<file path="config.mk">
export PLATFORM = ihp-sg13g2
export DESIGN_NAME = spmv_stream
export DESIGN_NICKNAME = d
export VERILOG_FILES = /design/src/rtl/spmv_stream.sv
export SDC_FILE = /design/constraint.sdc
export NUM_CORES = 2
export LEC_CHECK = 0
export BUFFER_PORTS_ARGS = -buffer_cell sg13g2_buf_4
export CORE_MARGIN = 24
export CORE_UTILIZATION = 40
export DETAILED_ROUTE_END_ITERATION = 16
export SYNTH_ARGS = -nofsm -noshare
export SYNTH_HDL_FRONTEND = slang
export SYNTH_SLANG_ARGS = --single-unit
</file>
<file path="constraint.sdc">
create_clock -name clk -period 5.2 [get_ports clk]
set_clock_uncertainty 0.05 [all_clocks]
set_input_delay 0.52 -clock clk [delete_from_list [all_inputs] [get_ports clk]]
set_output_delay 0.52 -clock clk [all_outputs]
set_load 0.005 [all_outputs]
</file>
<file path="src/rtl/spmv_stream.sv">
// spmv_stream: sparse-matrix x dense-vector accumulator with a row-by-row drain
module spmv_stream #(
  parameter int N = 32,
  parameter int IDX_W = $clog2(N),
  parameter int DW = 8,
  parameter int ACC_W = 2*DW+IDX_W,
  parameter bit SKIP_ZERO = 0
) (
  input  logic             clk,
  input  logic             rst_n,
  input  logic             in_valid,
  input  logic             weight_valid,
  input  logic [IDX_W-1:0] in_row,
  input  logic [IDX_W-1:0] in_col,
  input  logic [DW-1:0]    in_data,
  input  logic             out_ready,
  output logic             out_valid,
  output logic [IDX_W-1:0] out_row,
  output logic [ACC_W-1:0] out_data,
  output logic             out_last,
  output logic             busy
);
  typedef enum logic [1:0] {IDLE, VEC, MAT, DRAIN} state_t;
  state_t state, state_nxt;
  logic [N-1:0][DW-1:0] vec;
  logic [N-1:0][ACC_W-1:0] acc;
  logic [IDX_W-1:0] base, nxt;
  logic [2*DW-1:0] prod;
  logic vec_we, acc_we, load, xfer, done;
  always_ff @(posedge clk or negedge rst_n)
    if (!rst_n) state <= IDLE;
    else state <= state_nxt;
  always_comb begin
    state_nxt = (state == IDLE || state == VEC) ? (in_valid ? VEC : weight_valid ? MAT : state) :
                state == MAT ? (weight_valid ? MAT : DRAIN) :
                done ? IDLE : DRAIN;
  end
  // out_row doubles as the drain pointer; the search picks the next row to emit
  always_comb begin
    busy = state != IDLE;
    xfer = out_valid && out_ready;
    done = xfer && out_last;
    vec_we = in_valid && (state == IDLE || state == VEC);
    acc_we = weight_valid && (state == MAT || ((state == IDLE || state == VEC) && !in_valid));
    load = (state == MAT && !weight_valid) || (xfer && !out_last);
    base = state == MAT ? '0 : out_row + 1'b1;
    prod = {{DW{1'b0}}, in_data} * {{DW{1'b0}}, vec[in_col]};
    nxt = IDX_W'(N-1);
    for (int i = N-1; i >= 0; i--)
      if (i >= int'(base) && (!SKIP_ZERO || acc[i] != '0)) nxt = IDX_W'(i);
  end
  always_ff @(posedge clk or negedge rst_n)
    if (!rst_n) begin
      vec <= '0;
      acc <= '0;
      out_valid <= 1'b0;
      out_row <= '0;
      out_data <= '0;
      out_last <= 1'b0;
    end else if (done) begin
      vec <= '0;
      acc <= '0;
      out_valid <= 1'b0;
      out_row <= '0;
      out_data <= '0;
      out_last <= 1'b0;
    end else begin
      if (vec_we) vec[in_row] <= in_data;
      if (acc_we) acc[in_row] <= acc[in_row] + ACC_W'(prod);
      if (load) begin
        out_valid <= 1'b1;
        out_row <= nxt;
        out_data <= acc[nxt];
        out_last <= nxt == IDX_W'(N-1);
      end
    end
endmodule

</file>
==> results.py <==
metrics = {
    "final_layout": {
        "drive_above_1_share": 0.0634,
        "instances_no_fill": 6547,
        "nNetsFinal": 6563,
        "antenna_cells": 0,
        "fin_area_sq_um": 112000,
        "final_util": 0.440,
        "area_growth_pct": 9.26,
        "fillCellCount": 14900,
    },
    "clock_tree": {
        "cts_inserted_buffers": 169,
        "cts_tree": "done",
        "ctsHoldBuffers": 0,
        "path_clk_slew_ps": 30,
        "clock_path_buffers": 4,
        "clockRootBuffer": "buf_16",
        "clk_latency_ps": 430,
        "cts_sinks": 958,
        "cts_resized": 0,
        "cts_setup_buffers": 0,
        "cts_htree_levels": 5,
    },
    "placed_design": {
        "dpl-instance-area_sq_um": 104000,
        "placedCellCount": 6369,
        "place.gp.congestion": 0.544,
        "hpwl_mm": 223,
        "io_buffers": 51,
    },
    "timing": {
        "rsz0062_at_grt": "no",
        "maxSlewHeadroom": 0.484,
        "tightestPinTransition_ps": 1290,
        "drv_fanout": 1,
        "post-route-period-util": 0.935,
        "finalMaxSlewViolations": 0,
        "max_freq_mhz": 206,
        "fin_crit_ps": 4860,
        "setup_violations": 0,
        "hold_viol": 0,
    },
    "floorplanning": {
        "num_rows": 133,
        "core_area_sq_um": 254000,
        "die_y_um": 554,
        "initial_core_util": 0.403,
        "ios": 52,
        "fp.dieArea_sq_um": 307000,
        "nWellTaps": 0,
        "die_w_um": 554,
    },
    "drt": {
        "routed_wl_mm": 290,
        "via_per_inst": 7.72,
        "drtIter0Drc": 4171,
        "dr.pass1.iters": 5,
        "dr_wl_metal4_mm": 20.4,
        "highest_layer": "Metal5",
        "drt-metal2-wl_mm": 128,
        "wire_per_inst_um": 44.3,
        "drc": 0,
        "ant_nets": 0,
        "wl_metal3_mm": 140,
        "vias": 50500,
    },
    "pwr": {
        "total_power_uw": 25800,
        "power.density_nw_per_um2": 231,
        "p_leak_uw": 9.59,
        "irDropWorstVdd_mv": 4.00,
    },
    "global_routing": {
        "gr-total-overflow": 0,
        "grt_pass1_wl_mm": 412,
        "grt_pass1_vias": 48900,
        "grt.total_usage": 0.119,
        "antenna_found_initial": 0,
        "grt_start_max_net_pins": 17,
    },
    "synthesis": {
        "yosys.area.top_type": "dfrbpq_1",
        "synth.avg_cell_area_sq_um": 16.9,
        "synthesis.nets": 6083,
        "synth-seq-cells": 958,
        "syn_inst": 6060,
        "synth.top_cell.area_share": 0.458,
        "ys.flop_type": "dfrbpq_1",
        "synth-seq-area-share": 0.458,
        "ys_types": 41,
        "syn_area_sq_um": 102000,
        "ys_warn_count": 1,
        "synthTopCellsByArea": "dfrbpq_1 46%, o21ai_1 9.7%, nand2_1 8.2%, mux4_1 7.5%, mux2_1 6.5%",
    },
    "status": {
        "violations": "fanout limit",
        "status": "finished with violations",
    },
    "worst_setup_path": {
        "crit_type": "in -> reg",
        "cp-start-kind": "input port",
        "cp_max_fo": 8,
        "endpoint_kind": "flip-flop",
        "worstPathRequired_ps": 5440,
        "cp.arrival_ps": 5100,
    },
    "hold_path": {
        "hold_class": "reg -> reg",
    },
    "run": {
        "maxCapViolCount": 0,
    },
}
[sequential cells by signal (all words and copies together) (netlist names)]
register / count
out_last: 1
out_valid: 1
acc: 672
out_data: 21
state: 2
vec: 256
out_row: 5
[cell usage after synthesis, types with 7 or more instances]
master / count
nand2_1: 1157
o21ai_1: 1096
dfrbpq_1: 958
buf_1: 593
mux2_1: 367
a21oi_1: 205
mux4_1: 201
nor2_1: 171
a22oi_1: 157
nand3_1: 155
nand2b_1: 108
and2_1: 101
inv_1: 101
xnor2_1: 67
buf_2: 66
nor3_1: 60
a221oi_1: 59
or2_1: 57
buf_4: 49
buf_8: 39
nand4_1: 35
xor2_1: 31
a21o_1: 29
and4_1: 27
buf_16: 25
or3_1: 21
nor4_1: 20
nor4_2: 20
and3_1: 19
nor2b_1: 19
nand3b_1: 13
or4_1: 10
a21oi_2: 7
[cells by family (layout without fill, tap and decap cells)]
kind of cell	Yosys count	count (layout)	share of synthesized area
DFF	958	958	0.458
xor gates and xnor gates	98	98	0.0139
and+or+nand+nor	2009	2009	0.162
muxes	568	568	0.140
AOI/OAI and AO/OA	1554	1554	0.145
buffers and inverters	873	1360	0.0803
[placed cells by master, fill, tap and decap left out, drive strengths merged]
| cell | count |
|---|---|
| buf | 1258 |
| nand2 | 1159 |
| o21ai | 1096 |
| dfrbpq | 958 |
| mux2 | 367 |
| a21oi | 212 |
| mux4 | 201 |
| nor2 | 175 |
| a22oi | 157 |
| nand3 | 155 |
| nand2b | 110 |
| inv | 102 |
| and2 | 101 |
| xnor2 | 67 |
| nor3 | 64 |
| a221oi | 59 |
| or2 | 57 |
| nor4 | 40 |
| nand4 | 35 |
| xor2 | 31 |
| a21o | 30 |
| and4 | 27 |
| or3 | 22 |
| nor2b | 21 |
| and3 | 19 |
| nand3b | 13 |
| or4 | 11 |
[area by class of cell]
class                           instances  area (sq um)  share of cell area
Inverter                              101           550             0.00491
Sequential cell                       958         46900               0.420
Timing Repair Buffer                 1081          9120              0.0815
Multi-Input combinational cell       4229         47200               0.422
Clock inverter                          1          7.26           0.0000649
Clock buffer                          177          8030              0.0718
[critical path, cell delays in order]
cell      delay [ps]
buf_4            110
buf_8            100
buf_1            200
mux2_1           210
mux4_1           240
mux4_1           330
and2_1           140
nor3_2           120
or3_1            150
a21o_1           120
nand3_1          160
xnor2_1          150
xnor2_1          200
o21ai_1          210
nand2_1          110
a221oi_1         290
a21oi_1          190
and3_1           120
o21ai_1          150
a221oi_1         140
a21oi_2          120
nor3_2            70
buf_8            100
nor2_2            60
xor2_1           430
buf_4            260
o21ai_1           90
[metrics by stage]
stage / TNS [ps] / hold slack, ps / setup WS, ps
after CTS: 0 / 172 / 444
final: 0 / 231 / 338
after floorplan: 0 / 212 / 1020
after global routing: 0 / 161 / 139
after detailed placement: -1250 / 225 / -60.5
after global placement: -590 / 221 / -38.9
[routing by layer]
layer   global-route usage  vias up
Metal5             0.00120        -
Metal4             0.00527      132
Metal1                   -    22900
Metal3               0.207     2604
Metal2               0.266    24800
[path summary, 6_finish.rpt]
path	startpoint	end	slack (ps)	cells after the start
max in group asynchronous	rst_n	acc[488]	3100	7
min in group asynchronous	rst_n	out_data[18]	300	1
max	in_col[0]	acc[145]	340	27
max reg2reg	vec[212]	acc[145]	610	25
min reg2reg	vec[148]	vec[148]	230	2
min	vec[148]	vec[148]	230	2
[power breakdown]
part | internal, uW | switching [uW] | total, uW
logic | 2800 | 3890 | 6680
clock network | 4960 | 2480 | 7440
registers | 11200 | 465 | 11700
Power figures use the tool's default switching activity.
